This design was run with modified .lib files in place of the original ASAP7 PDK's. Gate delays, capacitances and power were changed (see the excerpt below), so these are not the results of the original ASAP7. The PDK's .lef, .gds and wire RC files are unchanged.

<file path="src/rtl/uart_pkg.sv">
// uart_pkg: tx state encoding and stop-bit encodings shared by the uart blocks
package uart_pkg;
  typedef enum logic [1:0] {IDLE, START, DATA, STOP} tx_state_t;
  localparam logic [1:0] STOP_1 = 2'b00;
  localparam logic [1:0] STOP_1P5 = 2'b01;
  localparam logic [1:0] STOP_2 = 2'b10;
  localparam logic [1:0] STOP_2B = 2'b11;
endpackage

</file>
<file path="src/rtl/uart_bit_timer.sv">
// uart_bit_timer: loadable down-counter, tick_o high once len_i cycles have elapsed since load
module uart_bit_timer #(
  parameter int W = 17
) (
  input  logic         clk_i,
  input  logic         rst_i,
  input  logic         load_i,
  input  logic [W-1:0] len_i,
  output logic         tick_o
);
  logic [W-1:0] cnt_q;
  always_ff @(posedge clk_i)
    cnt_q <= rst_i ? '0 : load_i ? len_i - 1'b1 : cnt_q != '0 ? cnt_q - 1'b1 : cnt_q;
  assign tick_o = cnt_q == '0;
endmodule

</file>
<file path="src/rtl/uart_tx.sv">
// uart_tx: serial transmitter with snapshotted config, 1/1.5/2 stop bits and sticky done flag
module uart_tx
  import uart_pkg::*;
#(
  parameter int DATA_BITS = 8,
  parameter int CBP_W = 16
) (
  input  logic                 clk_i,
  input  logic                 rst_i,
  input  logic [CBP_W-1:0]     cbp_i,
  input  logic [1:0]           stop_bits_i,
  input  logic [DATA_BITS-1:0] tx_data_i,
  input  logic                 tx_start_i,
  output logic                 tx_o,
  output logic                 busy_o,
  output logic                 tx_done_o
);
  localparam int BW = DATA_BITS > 1 ? $clog2(DATA_BITS) : 1;
  localparam int W = CBP_W + 1;
  tx_state_t state_q, state_d;
  logic [CBP_W-1:0] b_q, b_d;
  logic [1:0] stop_q, stop_d;
  logic [DATA_BITS-1:0] sh_q, sh_d;
  logic [BW-1:0] bit_q, bit_d;
  logic tx_q, tx_d, busy_q, busy_d, done_q, done_d, start_q;
  logic load, tick;
  logic [W-1:0] len, b_ext, stop_len;
  assign b_ext = {1'b0, b_q};
  assign stop_len = stop_q == STOP_1 ? b_ext : stop_q == STOP_1P5 ? b_ext + (b_ext >> 1) : b_ext << 1;
  uart_bit_timer #(.W(W)) u_timer (
    .clk_i (clk_i),
    .rst_i (rst_i),
    .load_i(load),
    .len_i (len),
    .tick_o(tick)
  );
  always_comb begin
    state_d = state_q;
    tx_d = tx_q;
    busy_d = busy_q;
    done_d = done_q;
    bit_d = bit_q;
    sh_d = sh_q;
    b_d = b_q;
    stop_d = stop_q;
    load = 1'b0;
    len = b_ext;
    case (state_q)
      IDLE: if (!start_q && tx_start_i) begin
        state_d = START;
        tx_d = 1'b0;
        busy_d = 1'b1;
        done_d = 1'b0;
        b_d = cbp_i == '0 ? CBP_W'(1) : cbp_i;
        stop_d = stop_bits_i;
        sh_d = tx_data_i;
        load = 1'b1;
        len = {1'b0, b_d};
      end
      START: if (tick) begin
        state_d = DATA;
        tx_d = sh_q[0];
        sh_d = sh_q >> 1;
        bit_d = '0;
        load = 1'b1;
      end
      DATA: if (tick) begin
        load = 1'b1;
        if (bit_q == BW'(DATA_BITS - 1)) begin
          state_d = STOP;
          tx_d = 1'b1;
          len = stop_len;
        end else begin
          bit_d = bit_q + 1'b1;
          tx_d = sh_q[0];
          sh_d = sh_q >> 1;
        end
      end
      STOP: if (tick) begin
        state_d = IDLE;
        busy_d = 1'b0;
        done_d = 1'b1;
      end
      default: state_d = IDLE;
    endcase
  end
  always_ff @(posedge clk_i) begin
    if (rst_i) begin
      state_q <= IDLE;
      tx_q <= 1'b1;
      busy_q <= 1'b0;
      done_q <= 1'b0;
      bit_q <= '0;
      sh_q <= '0;
      b_q <= '0;
      stop_q <= '0;
      start_q <= 1'b1;
    end else begin
      state_q <= state_d;
      tx_q <= tx_d;
      busy_q <= busy_d;
      done_q <= done_d;
      bit_q <= bit_d;
      sh_q <= sh_d;
      b_q <= b_d;
      stop_q <= stop_d;
      start_q <= tx_start_i;
    end
  end
  assign tx_o = tx_q;
  assign busy_o = busy_q;
  assign tx_done_o = done_q;
endmodule

</file>
<file path="config.mk">
export PLATFORM = asap7
export DESIGN_NAME = uart_tx
export DESIGN_NICKNAME = d
export VERILOG_FILES = /design/src/rtl/uart_pkg.sv /design/src/rtl/uart_bit_timer.sv /design/src/rtl/uart_tx.sv
export SDC_FILE = /design/constraint.sdc
export NUM_CORES = 1
export LEC_CHECK = 0
export BC_NLDM_LIB_FILES = /design/modified/asap7sc7p5t_AO_RVT_FF_nldm_211120.lib /design/modified/asap7sc7p5t_INVBUF_RVT_FF_nldm_220122.lib /design/modified/asap7sc7p5t_OA_RVT_FF_nldm_211120.lib /design/modified/asap7sc7p5t_SIMPLE_RVT_FF_nldm_211120.lib /design/modified/asap7sc7p5t_SEQ_RVT_FF_nldm_220123.lib
export BUFFER_PORTS_ARGS = -buffer_cell BUFx2_ASAP7_75t_R
export CORE_MARGIN = 1
export CORE_UTILIZATION = 45
export CORNER = BC
export CTS_CLUSTER_DIAMETER = 20
export DETAILED_ROUTE_END_ITERATION = 6
export GPL_TIMING_DRIVEN = 1
export SETUP_SLACK_MARGIN = 20.0
export SLEW_MARGIN = 20
export SYNTH_ARGS = -nofsm -noshare
export SYNTH_HDL_FRONTEND = slang
export SYNTH_SLANG_ARGS = --single-unit
</file>
<file path="constraint.sdc">
# times in ps, capacitances in fF
create_clock -name clk_i -period 380 [get_ports clk_i]
set_input_delay 114 -clock clk_i [delete_from_list [all_inputs] [get_ports clk_i]]
set_output_delay 114 -clock clk_i [all_outputs]
set_load 10 [all_outputs]
</file>
<file path="asap7_excerpts/config.mk">
# Excerpt of asap7/config.mk
# The design's config.mk overrides what is set with ?=.
export DONT_USE_CELLS          = *x1p*_ASAP7* *xp*_ASAP7*
export DONT_USE_CELLS          += SDF* ICG*
export MIN_ROUTING_LAYER       ?= M2
export MIN_CLK_ROUTING_LAYER   ?= M4
export MAX_ROUTING_LAYER       ?= M7
</file>
<file path="asap7_excerpts/tech.lef">
# Excerpt of asap7/lef/asap7_tech_1x_201209.lef
LAYER M1
  TYPE ROUTING ;
  DIRECTION VERTICAL ;
  PITCH 0.036 ;
  WIDTH 0.018 ;
END M1
LAYER M2
  TYPE ROUTING ;
  DIRECTION HORIZONTAL ;
  WIDTH 0.018 ;
  PITCH 0.045 0.036 ;
END M2
LAYER M3
  TYPE ROUTING ;
  DIRECTION VERTICAL ;
  PITCH 0.036 ;
  WIDTH 0.018 ;
END M3
LAYER M4
  TYPE ROUTING ;
  DIRECTION HORIZONTAL ;
  PITCH 0.048 ;
  WIDTH 0.024 ;
END M4
LAYER M5
  TYPE ROUTING ;
  DIRECTION VERTICAL ;
  PITCH 0.048 ;
  WIDTH 0.024 ;
END M5
LAYER M6
  TYPE ROUTING ;
  DIRECTION HORIZONTAL ;
  PITCH 0.064 ;
  WIDTH 0.032 ;
END M6
LAYER M7
  TYPE ROUTING ;
  DIRECTION VERTICAL ;
  PITCH 0.064 ;
  WIDTH 0.032 ;
  TYPE ROUTING ;
  DIRECTION VERTICAL ;
END M7
# Excerpt of asap7/lef/asap7sc7p5t_28_R_1x_220121a.lef
SITE asap7sc7p5t
  CLASS CORE ;
  SIZE 0.054 BY 0.270 ;
END asap7sc7p5t
</file>
<file path="asap7_excerpts/setRC.tcl">
# Excerpt of asap7/setRC.tcl
# Resistance in kohm and capacitance in fF, per um of wire. Final timing uses extracted values instead.
set_layer_rc -layer M2 -resistance 4.62311E-02 -capacitance 1.84542E-01
set_layer_rc -layer M3 -resistance 3.63251E-02 -capacitance 1.53955E-01
set_layer_rc -layer M4 -resistance 2.03083E-02 -capacitance 1.89434E-01
set_layer_rc -layer M5 -resistance 1.93005E-02 -capacitance 1.71593E-01
set_layer_rc -layer M6 -resistance 1.18619E-02 -capacitance 1.76146E-01
set_layer_rc -layer M7 -resistance 1.25311E-02 -capacitance 1.47030E-01
set_wire_rc -signal -resistance 3.23151E-02 -capacitance 1.73323E-01
set_wire_rc -clock -resistance 5.13971E-02 -capacitance 1.44549E-01
</file>
<file path="asap7_excerpts/modified/cells.lib">
/* modified .lib: these are not the original PDK's values */
/* Excerpt of the modified library that the flow read. Cells: for some kinds of gate, the type with
   the most total area after synthesis (run 1). Some cells of the worst setup path after synthesis
   (run 1) are included. Some of that path's arcs have their delay table, with only the index points
   near the path's slews and loads. Where several tables fit an arc's edges, the slowest sets its
   delay; tables that set no delay on this path are left out. Further tables are examples, with
   their first few index points only. Units and nominal conditions, the same in each file, are given
   once. Everything else is left out. */
/* /design/modified/asap7sc7p5t_AO_RVT_FF_nldm_211120.lib (modified) */
library (asap7sc7p5t_AO_RVT_FF_nldm_211120) {
  delay_model : table_lookup;
  capacitive_load_unit (1,ff);
  leakage_power_unit : "1pW";
  time_unit : "1ps";
  voltage_unit : "1V";
  nom_voltage : 0.77;
  lu_table_template (delay_template_7x7_x1) {
    variable_1 : input_net_transition;
    variable_2 : total_output_net_capacitance;
  }
  power_lut_template (power_template_7x7_x1) {
    variable_1 : input_transition_time;
    variable_2 : total_output_net_capacitance;
  }
  cell (AO32x1_ASAP7_75t_R) {
    area : 0.11664;
    pin (Y) {
      direction : output;
      function : "(A1 * A2 * A3) + (B1 * B2)";
      max_capacitance : 46.08;
      timing () {
        related_pin : "B1";
        timing_sense : positive_unate;
        timing_type : combinational;
        when : "(A1 * A2 * !A3 * B2)";
        cell_rise (delay_template_7x7_x1) {
          index_1 ("5, 10");
          index_2 ("1.44, 2.88");
          values ( \
            "10.3949, 12.8546", \
            "11.1817, 13.6439" \
          );
        }
      }
    }
    pin (A1) {
      direction : input;
      capacitance : 0.41695;
      rise_capacitance : 0.413275;
      fall_capacitance : 0.41695;
    }
    pin (A2) {
      direction : input;
      capacitance : 0.352303;
      rise_capacitance : 0.352303;
      fall_capacitance : 0.349791;
    }
    pin (A3) {
      direction : input;
      capacitance : 0.388086;
      rise_capacitance : 0.388086;
      fall_capacitance : 0.385374;
    }
    pin (B1) {
      direction : input;
      capacitance : 0.364432;
      rise_capacitance : 0.363869;
      fall_capacitance : 0.364432;
    }
    pin (B2) {
      direction : input;
      capacitance : 0.332317;
      rise_capacitance : 0.332317;
      fall_capacitance : 0.328466;
    }
  }
  cell (AOI211x1_ASAP7_75t_R) {
    area : 0.17496;
    leakage_power () {
      value : 84.9807;
    }
    pin (Y) {
      direction : output;
      function : "(!A1 * !B * !C) + (!A2 * !B * !C)";
      max_capacitance : 46.08;
      internal_power () {
        related_pin : "C";
        when : "(!A1 * !A2 * !B)";
        rise_power (power_template_7x7_x1) {
          index_1 ("5, 10, 20");
          index_2 ("0.72, 1.44, 2.88");
          values ( \
            "0.238907, 0.243073, 0.246825", \
            "0.233578, 0.236407, 0.240274", \
            "0.232509, 0.23376, 0.23817" \
          );
        }
      }
    }
    pin (A1) {
      direction : input;
      capacitance : 0.686827;
      rise_capacitance : 0.680325;
      fall_capacitance : 0.686827;
    }
    pin (A2) {
      direction : input;
      capacitance : 0.74775;
      rise_capacitance : 0.73589;
      fall_capacitance : 0.74775;
    }
    pin (B) {
      direction : input;
      capacitance : 0.731305;
      rise_capacitance : 0.719071;
      fall_capacitance : 0.731305;
    }
    pin (C) {
      direction : input;
      capacitance : 0.79476;
      rise_capacitance : 0.79476;
      fall_capacitance : 0.793523;
    }
  }
}
/* /design/modified/asap7sc7p5t_INVBUF_RVT_FF_nldm_220122.lib (modified) */
library (asap7sc7p5t_INVBUF_RVT_FF_nldm_211120) {
  lu_table_template (delay_template_7x7_x1) {
    variable_1 : input_net_transition;
    variable_2 : total_output_net_capacitance;
  }
  cell (BUFx2_ASAP7_75t_R) {
    area : 0.0729;
    leakage_power () {
      value : 108.723;
    }
    pin (Y) {
      direction : output;
      function : "A";
      max_capacitance : 92.16;
    }
    pin (A) {
      direction : input;
      capacitance : 0.513567;
      rise_capacitance : 0.513567;
      fall_capacitance : 0.513268;
    }
  }
  cell (BUFx3_ASAP7_75t_R) {
    area : 0.08748;
    pin (Y) {
      direction : output;
      function : "A";
      max_capacitance : 92.16;
      timing () {
        related_pin : "A";
        timing_sense : positive_unate;
        timing_type : combinational;
        cell_rise (delay_template_7x7_x1) {
          index_1 ("5, 10");
          index_2 ("1.44, 2.88, 5.76");
          values ( \
            "11.0191, 12.6072, 15.3601", \
            "12.4714, 14.0387, 16.7812" \
          );
        }
      }
    }
    pin (A) {
      direction : input;
      capacitance : 0.617227;
      rise_capacitance : 0.617096;
      fall_capacitance : 0.617227;
    }
  }
  cell (INVx1_ASAP7_75t_R) {
    area : 0.04374;
    leakage_power () {
      value : 83.4975;
    }
    pin (Y) {
      direction : output;
      function : "!A";
      max_capacitance : 46.08;
      timing () {
        related_pin : "A";
        timing_sense : negative_unate;
        timing_type : combinational;
        cell_rise (delay_template_7x7_x1) {
          index_1 ("5, 10");
          index_2 ("0.72, 1.44, 2.88");
          values ( \
            "3.55216, 4.90282, 7.54763", \
            "4.56302, 6.05296, 8.68586" \
          );
        }
      }
    }
    pin (A) {
      direction : input;
      capacitance : 0.540136;
      rise_capacitance : 0.540106;
      fall_capacitance : 0.540136;
    }
  }
}
/* /design/modified/asap7sc7p5t_OA_RVT_FF_nldm_211120.lib (modified) */
library (asap7sc7p5t_OA_RVT_FF_nldm_211120) {
  lu_table_template (delay_template_7x7_x1) {
    variable_1 : input_net_transition;
    variable_2 : total_output_net_capacitance;
  }
  power_lut_template (power_template_7x7_x1) {
    variable_1 : input_transition_time;
    variable_2 : total_output_net_capacitance;
  }
  cell (OA211x2_ASAP7_75t_R) {
    area : 0.11664;
    pin (Y) {
      direction : output;
      function : "(A1 * B * C) + (A2 * B * C)";
      max_capacitance : 92.16;
      timing () {
        related_pin : "C";
        timing_sense : positive_unate;
        timing_type : combinational;
        when : "(A1 * !A2 * B)";
        cell_rise (delay_template_7x7_x1) {
          index_1 ("10, 20, 40");
          index_2 ("1.44, 2.88, 5.76");
          values ( \
            "14.466, 16.4538, 19.7507", \
            "15.4033, 17.3808, 20.6705", \
            "16.8582, 18.8769, 22.2104" \
          );
        }
      }
    }
    pin (A1) {
      direction : input;
      capacitance : 0.541166;
      rise_capacitance : 0.536639;
      fall_capacitance : 0.541166;
    }
    pin (A2) {
      direction : input;
      capacitance : 0.570419;
      rise_capacitance : 0.570067;
      fall_capacitance : 0.570419;
    }
    pin (B) {
      direction : input;
      capacitance : 0.437017;
      rise_capacitance : 0.437017;
      fall_capacitance : 0.430291;
    }
    pin (C) {
      direction : input;
      capacitance : 0.447261;
      rise_capacitance : 0.447261;
      fall_capacitance : 0.439142;
    }
  }
  cell (OA21x2_ASAP7_75t_R) {
    area : 0.10206;
    leakage_power () {
      value : 281.775;
    }
    pin (Y) {
      direction : output;
      function : "(A1 * B) + (A2 * B)";
      max_capacitance : 92.16;
      internal_power () {
        related_pin : "B";
        when : "(!A1 * A2)";
        rise_power (power_template_7x7_x1) {
          index_1 ("5, 10");
          index_2 ("1.44, 2.88, 5.76");
          values ( \
            "0.19899, 0.208199, 0.218461", \
            "0.193583, 0.202181, 0.212988" \
          );
        }
      }
    }
    pin (A1) {
      direction : input;
      capacitance : 0.618357;
      rise_capacitance : 0.61012;
      fall_capacitance : 0.618357;
    }
    pin (A2) {
      direction : input;
      capacitance : 0.64849;
      rise_capacitance : 0.64849;
      fall_capacitance : 0.648421;
    }
    pin (B) {
      direction : input;
      capacitance : 0.636321;
      rise_capacitance : 0.636321;
      fall_capacitance : 0.629252;
    }
  }
  cell (OA22x2_ASAP7_75t_R) {
    area : 0.1458;
    pin (Y) {
      direction : output;
      function : "(A1 * B1) + (A1 * B2) + (A2 * B1) + (A2 * B2)";
      max_capacitance : 92.16;
      timing () {
        related_pin : "B1";
        timing_sense : positive_unate;
        timing_type : combinational;
        when : "(A1 * !A2 * !B2)";
        cell_rise (delay_template_7x7_x1) {
          index_1 ("5, 10, 20");
          index_2 ("1.44, 2.88");
          values ( \
            "11.634, 13.3928", \
            "12.3257, 14.0944", \
            "13.6832, 15.4358" \
          );
        }
      }
    }
    pin (A1) {
      direction : input;
      capacitance : 0.610814;
      rise_capacitance : 0.603169;
      fall_capacitance : 0.610814;
    }
    pin (A2) {
      direction : input;
      capacitance : 0.649591;
      rise_capacitance : 0.649288;
      fall_capacitance : 0.649591;
    }
    pin (B1) {
      direction : input;
      capacitance : 0.563203;
      rise_capacitance : 0.563203;
      fall_capacitance : 0.562858;
    }
    pin (B2) {
      direction : input;
      capacitance : 0.618206;
      rise_capacitance : 0.618206;
      fall_capacitance : 0.611621;
    }
  }
}
/* /design/modified/asap7sc7p5t_SIMPLE_RVT_FF_nldm_211120.lib (modified) */
library (asap7sc7p5t_SIMPLE_RVT_FF_nldm_250407) {
  lu_table_template (delay_template_7x7) {
    variable_1 : input_net_transition;
    variable_2 : total_output_net_capacitance;
  }
  cell (AND2x2_ASAP7_75t_R) {
    area : 0.08748;
    cell_leakage_power : 224.818;
    leakage_power () {
      value : 224.818;
    }
    pin (Y) {
      direction : output;
      function : "(A * B)";
      max_capacitance : 92.16;
    }
    pin (A) {
      direction : input;
      capacitance : 0.429801;
      rise_capacitance : 0.429801;
      fall_capacitance : 0.421219;
    }
    pin (B) {
      direction : input;
      capacitance : 0.438528;
      rise_capacitance : 0.437866;
      fall_capacitance : 0.438528;
    }
  }
  cell (AND3x4_ASAP7_75t_R) {
    area : 0.20412;
    pin (Y) {
      direction : output;
      function : "(A * B * C)";
      max_capacitance : 184.32;
      timing () {
        related_pin : "A";
        timing_sense : positive_unate;
        timing_type : combinational;
        cell_rise (delay_template_7x7) {
          index_1 ("5, 10, 20");
          index_2 ("2.88, 5.76");
          values ( \
            "14.1799, 16.3942", \
            "15.2071, 17.4204", \
            "17.2829, 19.4872" \
          );
        }
      }
    }
    pin (A) {
      direction : input;
      capacitance : 0.824798;
      rise_capacitance : 0.823255;
      fall_capacitance : 0.824798;
    }
    pin (B) {
      direction : input;
      capacitance : 0.79094;
      rise_capacitance : 0.79094;
      fall_capacitance : 0.766407;
    }
    pin (C) {
      direction : input;
      capacitance : 0.817904;
      rise_capacitance : 0.817904;
      fall_capacitance : 0.792528;
    }
  }
  cell (AND4x1_ASAP7_75t_R) {
    area : 0.10206;
    pin (Y) {
      direction : output;
      function : "(A * B * C * D)";
      max_capacitance : 46.08;
      timing () {
        related_pin : "D";
        timing_sense : positive_unate;
        timing_type : combinational;
        cell_rise (delay_template_7x7) {
          index_1 ("5, 10");
          index_2 ("0.72, 1.44, 2.88");
          values ( \
            "16.1555, 18.3209, 21.9524", \
            "16.6032, 18.7665, 22.3935" \
          );
        }
      }
    }
    pin (A) {
      direction : input;
      capacitance : 0.499768;
      rise_capacitance : 0.498855;
      fall_capacitance : 0.499768;
    }
    pin (B) {
      direction : input;
      capacitance : 0.466533;
      rise_capacitance : 0.466533;
      fall_capacitance : 0.45852;
    }
    pin (C) {
      direction : input;
      capacitance : 0.465204;
      rise_capacitance : 0.465204;
      fall_capacitance : 0.45648;
    }
    pin (D) {
      direction : input;
      capacitance : 0.478843;
      rise_capacitance : 0.478843;
      fall_capacitance : 0.469564;
    }
  }
  cell (NAND2x1_ASAP7_75t_R) {
    area : 0.08748;
    cell_leakage_power : 163.571;
    leakage_power () {
      value : 163.571;
    }
    pin (Y) {
      direction : output;
      function : "(!A) + (!B)";
      max_capacitance : 46.08;
      timing () {
        related_pin : "A";
        timing_sense : negative_unate;
        timing_type : combinational;
        cell_rise (delay_template_7x7) {
          index_1 ("5, 10, 20");
          index_2 ("0.72, 1.44, 2.88");
          values ( \
            "6.2815, 7.90333, 11.0559", \
            "7.60912, 9.24064, 12.4147", \
            "9.95838, 11.8996, 15.1988" \
          );
        }
      }
    }
    pin (A) {
      direction : input;
      capacitance : 0.722917;
      rise_capacitance : 0.722917;
      fall_capacitance : 0.700358;
    }
    pin (B) {
      direction : input;
      capacitance : 0.723969;
      rise_capacitance : 0.72289;
      fall_capacitance : 0.723969;
    }
  }
  cell (NOR2x1_ASAP7_75t_R) {
    area : 0.08748;
    cell_leakage_power : 81.6538;
    leakage_power () {
      value : 81.6538;
    }
    pin (Y) {
      direction : output;
      function : "(!A * !B)";
      max_capacitance : 46.08;
      timing () {
        related_pin : "A";
        timing_sense : negative_unate;
        timing_type : combinational;
        cell_rise (delay_template_7x7) {
          index_1 ("5, 10, 20");
          index_2 ("0.72, 1.44, 2.88");
          values ( \
            "4.25595, 5.44087, 7.75843", \
            "5.02041, 6.24315, 8.57231", \
            "6.00528, 7.46313, 10.0512" \
          );
        }
      }
    }
    pin (A) {
      direction : input;
      capacitance : 0.784397;
      rise_capacitance : 0.75798;
      fall_capacitance : 0.784397;
    }
    pin (B) {
      direction : input;
      capacitance : 0.795017;
      rise_capacitance : 0.795017;
      fall_capacitance : 0.793606;
    }
  }
  cell (OR3x1_ASAP7_75t_R) {
    area : 0.08748;
    cell_leakage_power : 88.0961;
    leakage_power () {
      value : 88.0961;
    }
    pin (Y) {
      direction : output;
      function : "(A) + (B) + (C)";
      max_capacitance : 46.08;
      timing () {
        related_pin : "A";
        timing_sense : positive_unate;
        timing_type : combinational;
        cell_rise (delay_template_7x7) {
          index_1 ("5, 10, 20");
          index_2 ("0.72, 1.44");
          values ( \
            "6.09117, 7.36032", \
            "6.94924, 8.21999", \
            "8.1213, 9.41035" \
          );
        }
      }
    }
    pin (A) {
      direction : input;
      capacitance : 0.477197;
      rise_capacitance : 0.477197;
      fall_capacitance : 0.476301;
    }
    pin (B) {
      direction : input;
      capacitance : 0.447627;
      rise_capacitance : 0.439066;
      fall_capacitance : 0.447627;
    }
    pin (C) {
      direction : input;
      capacitance : 0.471776;
      rise_capacitance : 0.462209;
      fall_capacitance : 0.471776;
    }
  }
  cell (XNOR2x1_ASAP7_75t_R) {
    area : 0.17496;
    pin (Y) {
      direction : output;
      function : "(A * B) + (!A * !B)";
      max_capacitance : 46.08;
      timing () {
        related_pin : "B";
        timing_sense : positive_unate;
        timing_type : combinational;
        when : "A";
        cell_rise (delay_template_7x7) {
          index_1 ("10, 20");
          index_2 ("0.72, 1.44, 2.88");
          values ( \
            "11.4356, 12.5168, 14.3608", \
            "12.7271, 13.8198, 15.6784" \
          );
        }
      }
    }
    pin (A) {
      direction : input;
      capacitance : 1.46266;
      rise_capacitance : 1.42382;
      fall_capacitance : 1.46266;
    }
    pin (B) {
      direction : input;
      capacitance : 1.47834;
      rise_capacitance : 1.46591;
      fall_capacitance : 1.47834;
    }
  }
  cell (XNOR2x2_ASAP7_75t_R) {
    area : 0.16038;
    cell_leakage_power : 308.73;
    leakage_power () {
      value : 308.73;
    }
    pin (Y) {
      direction : output;
      function : "(A * B) + (!A * !B)";
      max_capacitance : 92.16;
    }
    pin (A) {
      direction : input;
      capacitance : 0.941549;
      rise_capacitance : 0.935972;
      fall_capacitance : 0.941549;
    }
    pin (B) {
      direction : input;
      capacitance : 0.882476;
      rise_capacitance : 0.882476;
      fall_capacitance : 0.798849;
    }
  }
}
/* /design/modified/asap7sc7p5t_SEQ_RVT_FF_nldm_220123.lib (modified) */
library (asap7sc7p5t_SEQ_RVT_FF_nldm_220123) {
  lu_table_template (delay_template_7x7) {
    variable_1 : input_net_transition;
    variable_2 : total_output_net_capacitance;
  }
  power_lut_template (passive_power_template_7x1) {
    variable_1 : input_transition_time;
  }
  cell (DFFHQNx1_ASAP7_75t_R) {
    area : 0.2916;
    leakage_power () {
      value : 239.61;
    }
    pin (QN) {
      direction : output;
      function : "IQN";
      max_capacitance : 46.08;
      timing () {
        related_pin : "CLK";
        timing_sense : non_unate;
        timing_type : rising_edge;
        cell_rise (delay_template_7x7) {
          index_1 ("5, 10, 20");
          index_2 ("0.72, 1.44");
          values ( \
            "17.8901, 19.6557", \
            "18.7237, 20.4682", \
            "20.0826, 21.8493" \
          );
        }
      }
    }
    pin (CLK) {
      direction : input;
      capacitance : 0.344527;
      rise_capacitance : 0.341516;
      fall_capacitance : 0.344527;
      internal_power () {
        when : "(!D * !QN)";
        fall_power (passive_power_template_7x1) {
          index_1 ("5, 10, 20");
          values ( \
            "0.445262, 0.441668, 0.438469" \
          );
        }
      }
    }
    pin (D) {
      direction : input;
      capacitance : 0.410091;
      rise_capacitance : 0.410091;
      fall_capacitance : 0.408709;
    }
    ff (IQN,IQNN) {
      clocked_on : "CLK";
      next_state : "!D";
    }
  }
}
</file>
# results with the modified .lib
# Cells and area after synthesis (run 1), for the excerpt's cell types
# synth_cells_by_type
lib_cell,n,area_um2
DFFHQNx1,52,15.163
OA21x2,46,4.695
OA211x2,33,3.849
AOI211x1,20,3.499
AND2x2,35,3.062
XNOR2x2,19,3.047
BUFx2,37,2.697
NAND2x1,30,2.624
NOR2x1,23,2.012
OR3x1,23,2.012
INVx1,36,1.575
AND4x1,14,1.429
AO32x1,10,1.166
OA22x2,5,0.729
AND3x4,2,0.408
XNOR2x1,2,0.350
BUFx3,3,0.262
types not in the excerpt (24),158,19.012
all cells,548,67.593

# Worst setup path after synthesis (run 1), arc by arc
# No wires, ideal clock.
# synth_path_start
path_kind,input to register
input_arrival_ps,114.0
# synth_path_arcs
lib_cell,pins,edge_in_out,input_slew_ps,fanout,load_cap_fF,arc_delay_ps
AND4x1,D to Y,rise to rise,0.0,1,0.62,15.4
BUFx3,A to Y,rise to rise,7.3,8,4.97,15.3
OA211x2,C to Y,rise to rise,12.5,2,1.28,14.5
OA22x2,B1 to Y,rise to rise,6.7,1,0.36,10.6
AO32x1,B1 to Y,rise to rise,4.0,4,2.49,12.0
OA211x2,B to Y,rise to rise,10.6,4,3.29,17.0
AND3x4,A to Y,rise to rise,10.8,7,4.28,16.5
AND4x2,C to Y,rise to rise,9.4,6,4.08,24.1
AND5x2,B to Y,rise to rise,15.1,2,2.08,21.4
XNOR2x1,B to Y,rise to rise,10.6,1,0.82,11.7
AND2x4,B to Y,rise to rise,8.6,1,0.41,9.7
# synth_capture
t_arrival_ps,282.2
t_required_ps,372.2
slack_ps,90.0

# results with the modified .lib
==> metrics.txt, run 1 <==
flops & latches, synth=52; Clock Tree Buf Depth=2; Die Height=14.3 um; routability cong.=0.615; largest family of logic cells by synthesized area=compound AO/OA/AOI/OAI gates; Reg clk slew, reported paths=19 ps; placed cell count=627; Seq pwr share=33.2%; hold depth=1; hold buffers post-CTS=0; CP max FO=15; worst path bufs/invs=1; ANT nets after route=0; max-slew violations=0; Worst Tran Pin Value=98.4 ps; Compound-Gate Fraction of Synth Area=34.7%; synthesized netlist cell count=548; critical-path cell list=BUFx2 -> AND4x1 -> AND2x2 -> AO21x1 -> AND2x2 -> AO21x1 -> OA211x2 -> AND3x4 -> AND4x2 -> AND5x2 -> XNOR2x1 -> AND2x4; Initial DRC Count=109; syn nets=577; power share of the combinational group=53.7%; Critical Path RT=416 ps; Critical Path AT=313 ps; CTS buffer count=5; CP max stage cell=AND4x1; setup_tns=0 ps; Clock Sinks=52; Max-cap violations=0; share of cells above drive strength 1=40.9%; final net count=573; Clk network pwr share=13.1%; RSZ-0062 raised after global routing=false; Cell variety after synth=41; Fmax achieved=3600 MHz; min-delay worst type=flop to flop; dpl cell area=69.2 um^2; largest net degree at the start of global routing=26; simple-gate share of the synthesized area=28.9%; Clock Latency Late Sink=41 ps; diode count=0; critical path class=input pin to flop; Core Region=148 um^2; outcome=finished, final reports clean; detailed placement HPWL=1.18 mm; num ports=32; total grt overflow=0; chip width=14.3 um; synth-to-layout area growth=3.49%; min cycle time layout=278 ps; number of global-route vias before repair=4730; via density per instance=8.31; most frequent cells in the layout=DFFHQNx1, OA21x2, INVx1, AND2x2; die area=203 um^2; Total Wirelength=1.57 mm; number of port buffers=31; setup bufs post-CTS=0; post-synthesis adder-cell area fraction=0%; Final Setup Violations=0; post-layout instance area=70.0 um^2; Starting Density=45.6%; CTS tree=done; Top delay family on crit path=simple AND/OR/NAND/NOR gates; DR WL/cell=2.47 um; register area share after synthesis=22.4%; mapped cell area=67.6 um^2; xor-xnor portion of the synthesized cell area=6.69%; H-tree depth=2; Switching Power=277 uW; clock root buffer=BUFx4; synth warn=1; Leak=0.0892 uW; Int Power=329 uW; Stages on worst setup path=12; Worst slew margin=69.3%; Setup Skew=2.78 ps; Max VDD drop=3330 uV; via count=5279; Setup crit end kind=flop; fin crit share=73.0%; Power Density=8670 mW/mm^2; Final Hold Fails=0; Worst setup SP type=input pin; FF-to-FF path depth=11; Synth Area per Inst=0.123 um^2; most common cell after layout, fill and taps aside=DFFHQNx1; GRT Total Usage=9.23%; final cell count without fillers=635; # rows=45; Crit path largest cell delay=39 ps; DRC=0; post-layout util=47.2%; Sw Share=45.7%; first-pass GRT wire length=2.45 mm; post-cts repair resize count=0; DRT Pass-1 Iters=4
-- flip-flops by register name, summed over array words and instances (netlist names) --
signal         cells
start_q            1
sh_q               8
state_q            2
stop_q             2
tx_done_o          1
tx_o               1
b_q               16
u_timer.cnt_q     17
busy_o             1
bit_q              3
-- power by group through the flow --
stage | Sequential (uW) | Combinational [uW] | Clock (uW)
after floorplan | 187 | 305 | 0
final | 201 | 326 | 79.4
after global placement | 207 | 322 | 0
after detailed placement | 206 | 324 | 0
after global routing | 205 | 341 | 85.8
after CTS | 202 | 325 | 81.2
-- kinds of logic (layout without fill, tap and decap cells) --
family | after synthesis | in the layout
simple gates | 199 | 199
xor+xnor | 28 | 28
flops | 52 | 52
buf+inv | 79 | 76
compound gates | 190 | 190
-- final cells by class --
type,instances,area (um^2)
Tap cell,90,2.62
Clock buffer,5,0.510
Multi-Input combinational cell,417,47.5
Inverter,36,1.57
Fill cell,800,78.3
Timing Repair Buffer,32,2.35
Sequential cell,52,15.2
Clock inverter,3,0.277
-- Yosys cell counts (all sizes together) --
master / count / share of area, %
NAND2: 30 / 3.9
NAND3: 5 / 1.4
OA211: 33 / 5.7
AND3: 25 / 3.6
AO31: 4 / 1.4
AND4: 19 / 3.0
NOR3: 1 / 0.24
AO21: 34 / 4.4
DFFHQN: 52 / 22
OR3: 23 / 3.0
OAI21: 4 / 0.69
AO211: 6 / 2.1
AND2: 37 / 5.0
AOI21: 13 / 2.2
AO221: 8 / 1.7
AOI22: 2 / 0.43
INV: 36 / 2.3
AOI211: 20 / 5.2
AO22: 2 / 0.39
OR5: 2 / 0.35
OAI22: 2 / 0.43
OA22: 5 / 1.1
BUF: 43 / 5.0
OA21: 46 / 6.9
OA222: 1 / 0.26
AND5: 9 / 2.1
XOR2: 7 / 1.7
XNOR2: 21 / 5.0
OR4: 11 / 1.7
OR2: 14 / 1.8
NOR2: 23 / 3.0
AO32: 10 / 1.7
-- through the flow --
| step | total power (uW) | setup slack, ps | hold WS [ps] |
|---|---|---|---|
| after global routing | 632 | 101 | 19.7 |
| after floorplan | 492 | 90.0 | 18.4 |
| after CTS | 608 | 105 | 19.4 |
| final | 606 | 102 | 19.3 |
| after detailed placement | 530 | 61.2 | 19.0 |
| after global placement | 529 | 62.6 | 18.9 |
-- worst paths after layout --
| path | startpoint | to | slack [ps] |
|---|---|---|---|
| worst max-delay path | tx_start_i | u_timer.cnt_q[16] | 102 |
| worst min-delay path | sh_q[0] | sh_q[0] | 19 |
| worst max register to register | u_timer.cnt_q[6] | u_timer.cnt_q[16] | 147 |
| worst min register to register | sh_q[0] | sh_q[0] | 19 |
-- layer usage --
layer	wire [um]	global-route usage, %	up-vias	share of wire, %
M3	762	18.3	308	49
M6	0	0	0	0
M1	-	-	2003	-
M5	20	1.45	0	1.3
M7	0	0	-	0
M2	640	22.5	2943	41
M4	143	2.31	25	9.1
(Power assumes the default switching activity.)
==> run 2, diff against run 1 <==
==> constraint.sdc (replaced) <==
# times in ps, capacitances in fF
create_clock -name clk_i -period 280 [get_ports clk_i]
set_input_delay 84 -clock clk_i [delete_from_list [all_inputs] [get_ports clk_i]]
set_output_delay 84 -clock clk_i [all_outputs]
set_load 10 [all_outputs]
# results with the modified .lib
==> run 2 against run 1 <==
Combinational power up 36%; critical path depth down 1; sequential power up 37%; global-route usage about the same; critical path type is now flop to flop; non-clock buffer count up 7; clock power up 26%; cell count up 1.1%; register-to-register slack worse by 99 ps; wire length unchanged; hold slack worse by 0.068 ps.
==> metrics.txt, run 2 (synthesized netlist as in run 1, its figures left out) <==
Clock Sinks=52; synth-to-layout area growth=4.38%; Fmax achieved=4310 MHz; first-pass GRT wire length=2.46 mm; setup_tns=0 ps; Most flops, register=u_timer.cnt_q; final net count=580; post-layout instance area=70.6 um^2; number of port buffers=31; Clk network pwr share=12.2%; DR WL/cell=2.44 um; R2R setup slack=48 ps; critical-path cell list=AND4x1 -> AND4x2 -> AND3x4 -> OA22x2 -> AO32x1 -> OA211x2 -> AND3x4 -> AND4x2 -> AND5x2 -> XNOR2x1 -> AND2x4; CP max FO=12; RSZ-0062 raised after global routing=false; ANT nets after route=0; min cycle time layout=232 ps; die area=203 um^2; power share of the combinational group=54.2%; Critical Path RT=317 ps; Setup Skew=2.50 ps; Critical Path AT=269 ps; Setup crit end kind=flop; hold depth=1; critical path class=flop to flop; number of global-route vias before repair=4781; final cell count without fillers=642; diode count=0; Top delay family on crit path=simple AND/OR/NAND/NOR gates; H-tree depth=2; largest net degree at the start of global routing=22; dpl ws=8.85 ps; max-slew violations=0; Worst slew margin=82.9%; Final Hold Fails=0; detailed placement HPWL=1.19 mm; placed cell count=634; Regs by FF count=u_timer.cnt_q x17, b_q x16, sh_q x8; Layout fillers=772; reg2reg end=u_timer.cnt_q[16]; CP max stage cell=AND4x2; Largest register FFs=17; Sw Share=45.1%; Worst setup SP type=flop; outcome=finished, final reports clean; worst path bufs/invs=0; Starting Density=45.6%; min-delay worst type=flop to flop; Worst Tran Pin Value=54.6 ps; clock root buffer=BUFx4; Die Height=14.3 um; Clock Tree Buf Depth=2; Clock Latency Late Sink=41 ps; via count=5224; Initial DRC Count=189; Max VDD drop=3670 uV; Hold WS=19.2 ps; chip width=14.3 um; most common cell after layout, fill and taps aside=DFFHQNx1; routability cong.=0.617; post-cts repair resize count=0; Hold EP=sh_q[5]; Worst Slack Setup Final=48.2 ps; via density per instance=8.14; Int Power=449 uW; min-delay src=sh_q[5]; CTS tree=done; # rows=45; GRT Total Usage=9.24%; DRT Pass-1 Iters=4; Max-cap violations=0; total grt overflow=0; Stages on worst setup path=11; hold buffers post-CTS=0; Total Wirelength=1.57 mm; Reg2Reg Launch Point=u_timer.cnt_q[6]; dpl cell area=69.8 um^2; fin crit share=82.8%; Final Setup Violations=0; DRC=0; CTS buffer count=5; Crit path largest cell delay=32 ps; Reg clk slew, reported paths=17 ps; setup bufs post-CTS=0; Leak=0.0898 uW; Core Region=148 um^2; FF-to-FF path depth=11; Power Density=11600 mW/mm^2; Seq pwr share=33.6%; share of cells above drive strength 1=41.7%; most frequent cells in the layout=DFFHQNx1, OA21x2, INVx1, AND2x2; num ports=32; Switching Power=369 uW
[run 2: changes by cell type in the layout (fill, tap and decap cells not counted), sizes merged]
cell / delta
BUF: +8
INV: -1
[run 2: final cells by class]
type                       instances  area [um^2]  area share (%)
inverter                          36         1.57            2.23
multi-input combinational        417         47.5            67.3
tap                               90         2.62            3.72
timing repair buffer              39         3.02            4.28
clock inverter                     2        0.131           0.186
sequential                        52         15.2            21.5
clock buffer                       6        0.583           0.827
[run 2: per-stage QoR]
stage	power, uW	util [%]
final	818	47.6
after global routing	854	47.6
after CTS	819	47.6
after detailed placement	721	47.1
after global placement	719	47.1
after floorplan	668	-
[run 2: power groups by stage]
stage	clock, uW	sequential, uW	combinational (uW)
final	100	275	443
after global routing	111	278	465
after CTS	102	274	443
after detailed placement	0	280	441
after global placement	0	281	439
after floorplan	0	253	414
[run 2: how the worst max path moves through the flow]
stage	slack (ps)	to	from
2_1_floorplan	20	u_timer.cnt_q[16]	tx_start_i
3_3_place_gp	10	u_timer.cnt_q[16]	tx_start_i
3_5_place_dp	9	u_timer.cnt_q[16]	tx_start_i
4_1_cts	50	u_timer.cnt_q[16]	u_timer.cnt_q[6]
5_1_grt	46	u_timer.cnt_q[16]	u_timer.cnt_q[6]
6_report	48	u_timer.cnt_q[16]	u_timer.cnt_q[6]
[run 2: metal layers]
metal	track usage (%)	up-vias	wire length [um]
M1	-	2017	-
M2	22.3	2906	652
M3	18.3	266	777
M4	2.22	31	111
M5	1.79	4	24
M6	0	0	0
M7	0	-	0
[run 2: worst register-to-register path, stage by stage (launching register included)]
cell and delay, ps:
DFFHQNx1 23, AND4x1 21, AND4x2 32, AND3x4 24, OA22x2 11, AO32x1 13
OA211x2 18, AND3x4 17, AND4x2 26, AND5x2 23, XNOR2x1 12, AND2x4 10
==> run 3, diff against run 2 <==
==> constraint.sdc (replaced) <==
# times in ps, capacitances in fF
create_clock -name clk_i -period 230 [get_ports clk_i]
set_input_delay 69 -clock clk_i [delete_from_list [all_inputs] [get_ports clk_i]]
set_output_delay 69 -clock clk_i [all_outputs]
set_load 10 [all_outputs]
# results with the modified .lib
==> run 3 against run 2 <==
Combinational power rose by 49%; largest cell class unchanged; critical endpoint unchanged; count of clock-buffer cells in the layout unchanged; cell count grew 9.5%; global-route usage rose by 0.41 points; sequential cell count did not move; largest power group unchanged.
==> metrics.txt, run 3 (synthesized netlist as in run 1, its figures left out) <==
Power Total=1120 uW; Worst Tran Pin Value=54.1 ps; most frequent cells in the layout=BUFx3, DFFHQNx1, OA21x2, INVx1, AND2x2; CTS tree=done; ANT nets after route=0; Leak=0.0992 uW; final net count=641; num ports=32; diode count=0; Top delay family on crit path=simple AND/OR/NAND/NOR gates; via density per instance=7.83; Total Wirelength=1.64 mm; CP max stage cell=AND4x2; # rows=45; CP max FO=7; Worst Slack Setup Final=21.4 ps; share of cells above drive strength 1=48.0%; routability cong.=0.625; placed cell count=688; outcome=finished, final reports clean; Critical Path RT=268 ps; dpl cell area=74.9 um^2; Most flops, register=u_timer.cnt_q; Core Region=148 um^2; CTS buffer count=5; fin crit share=90.7%; Clock Tree Buf Depth=2; Largest register FFs=17; H-tree depth=2; Critical Path AT=247 ps; Reg2Reg Launch Point=u_timer.cnt_q[6]; Setup crit end kind=flop; max-slew violations=0; Power Density=14700 mW/mm^2; number of global-route vias before repair=5094; DRT Pass-1 Iters=4; largest net degree at the start of global routing=21; Setup Skew=2.32 ps; Regs by FF count=u_timer.cnt_q x17, b_q x16, sh_q x8; worst path bufs/invs=0; Max-cap violations=0; detailed placement HPWL=1.27 mm; Max VDD drop=4870 uV; Crit path largest cell delay=26 ps; number of port buffers=31; Starting Density=45.6%; CP Launch Point=u_timer.cnt_q[6]; chip width=14.3 um; setup_tns=0 ps; RSZ-0062 raised after global routing=true; GRT Total Usage=9.65%; Initial DRC Count=123; Fmax achieved=4790 MHz; critical path class=flop to flop; Die Height=14.3 um; most common cell after layout, fill and taps aside=BUFx3; min-delay src=sh_q[3]; post-layout instance area=76.4 um^2; die area=203 um^2; Clock Latency Late Sink=41 ps; min cycle time layout=209 ps; Final Setup Violations=0; critical-path cell list=AND4x1 -> AND4x2 -> AND3x4 -> OA22x2 -> AO32x1 -> OA211x2 -> AND3x4 -> AND4x2 -> AND5x2 -> XNOR2x1 -> AND2x4; via count=5501; synth-to-layout area growth=13.1%; Worst setup SP type=flop; Worst slew margin=83.1%; total grt overflow=0; Clock Sinks=52; min-delay worst type=flop to flop; final cell count without fillers=703; hold buffers post-CTS=0; clock root buffer=BUFx4; first-pass GRT wire length=2.57 mm; dpl ws=-14.3 ps; Reg clk slew, reported paths=17 ps; DRC=0; DR WL/cell=2.33 um; Final Hold Fails=0
-- run 3: path summary, 6_finish.rpt --
check / endpoint / slack [ps] / cells after the start
setup / recovery: u_timer.cnt_q[16] / 21 / 11
setup reg to reg: u_timer.cnt_q[16] / 21 / 11
hold reg to reg: sh_q[3] / 19 / 1
hold / removal: sh_q[3] / 19 / 1
-- run 3: where the power goes --
group	switching [uW]	total, uW	leakage [uW]	internal (uW)
registers	57.5	331	0.0135	273
logic	347	662	0.0848	315
clock network	90.8	129	0.000890	38.6
total	495	1120	0.0992	626
-- run 3: worst reg2reg max path, stage by stage (launching register included) --
cell	delay [ps]
DFFHQNx1	23
AND4x1	20
AND4x2	27
AND3x4	19
OA22x2	11
AO32x1	10
OA211x2	15
AND3x4	15
AND4x2	24
AND5x2	21
XNOR2x1	12
AND2x4	10
-- run 3: cell type report --
class,count,area (um^2)
Timing Repair Buffer,100,8.73
Clock inverter,2,0.160
Tap cell,90,2.62
Inverter,36,1.57
Fill cell,814,71.8
Multi-Input combinational cell,417,47.5
Sequential cell,52,15.2
Clock buffer,6,0.627
-- run 3: timing repair --
item / CTS / global route
endpoints found under the setup margin: 2 / 6
setup buffers: 3 / 4
cloned: 0 / 0
pin swaps: 1 / 4
resized for setup: 1 / 6
-- run 3: metal layers --
layer / GRT usage [%] / wire (um) / up-vias
M7: 0 / 0 / -
M6: 0 / 0 / 0
M5: 1.89 / 27 / 0
M4: 2.49 / 155 / 30
M3: 19.6 / 819 / 339
M2: 22.6 / 639 / 2993
M1: - / - / 2139
-- run 3: through the flow --
stage,util [%],hold WS (ps)
after global routing,51.6,19.7
after detailed placement,50.5,18.9
after floorplan,-,18.4
final,51.6,19.2
after global placement,50.5,19.0
after CTS,51.2,19.3
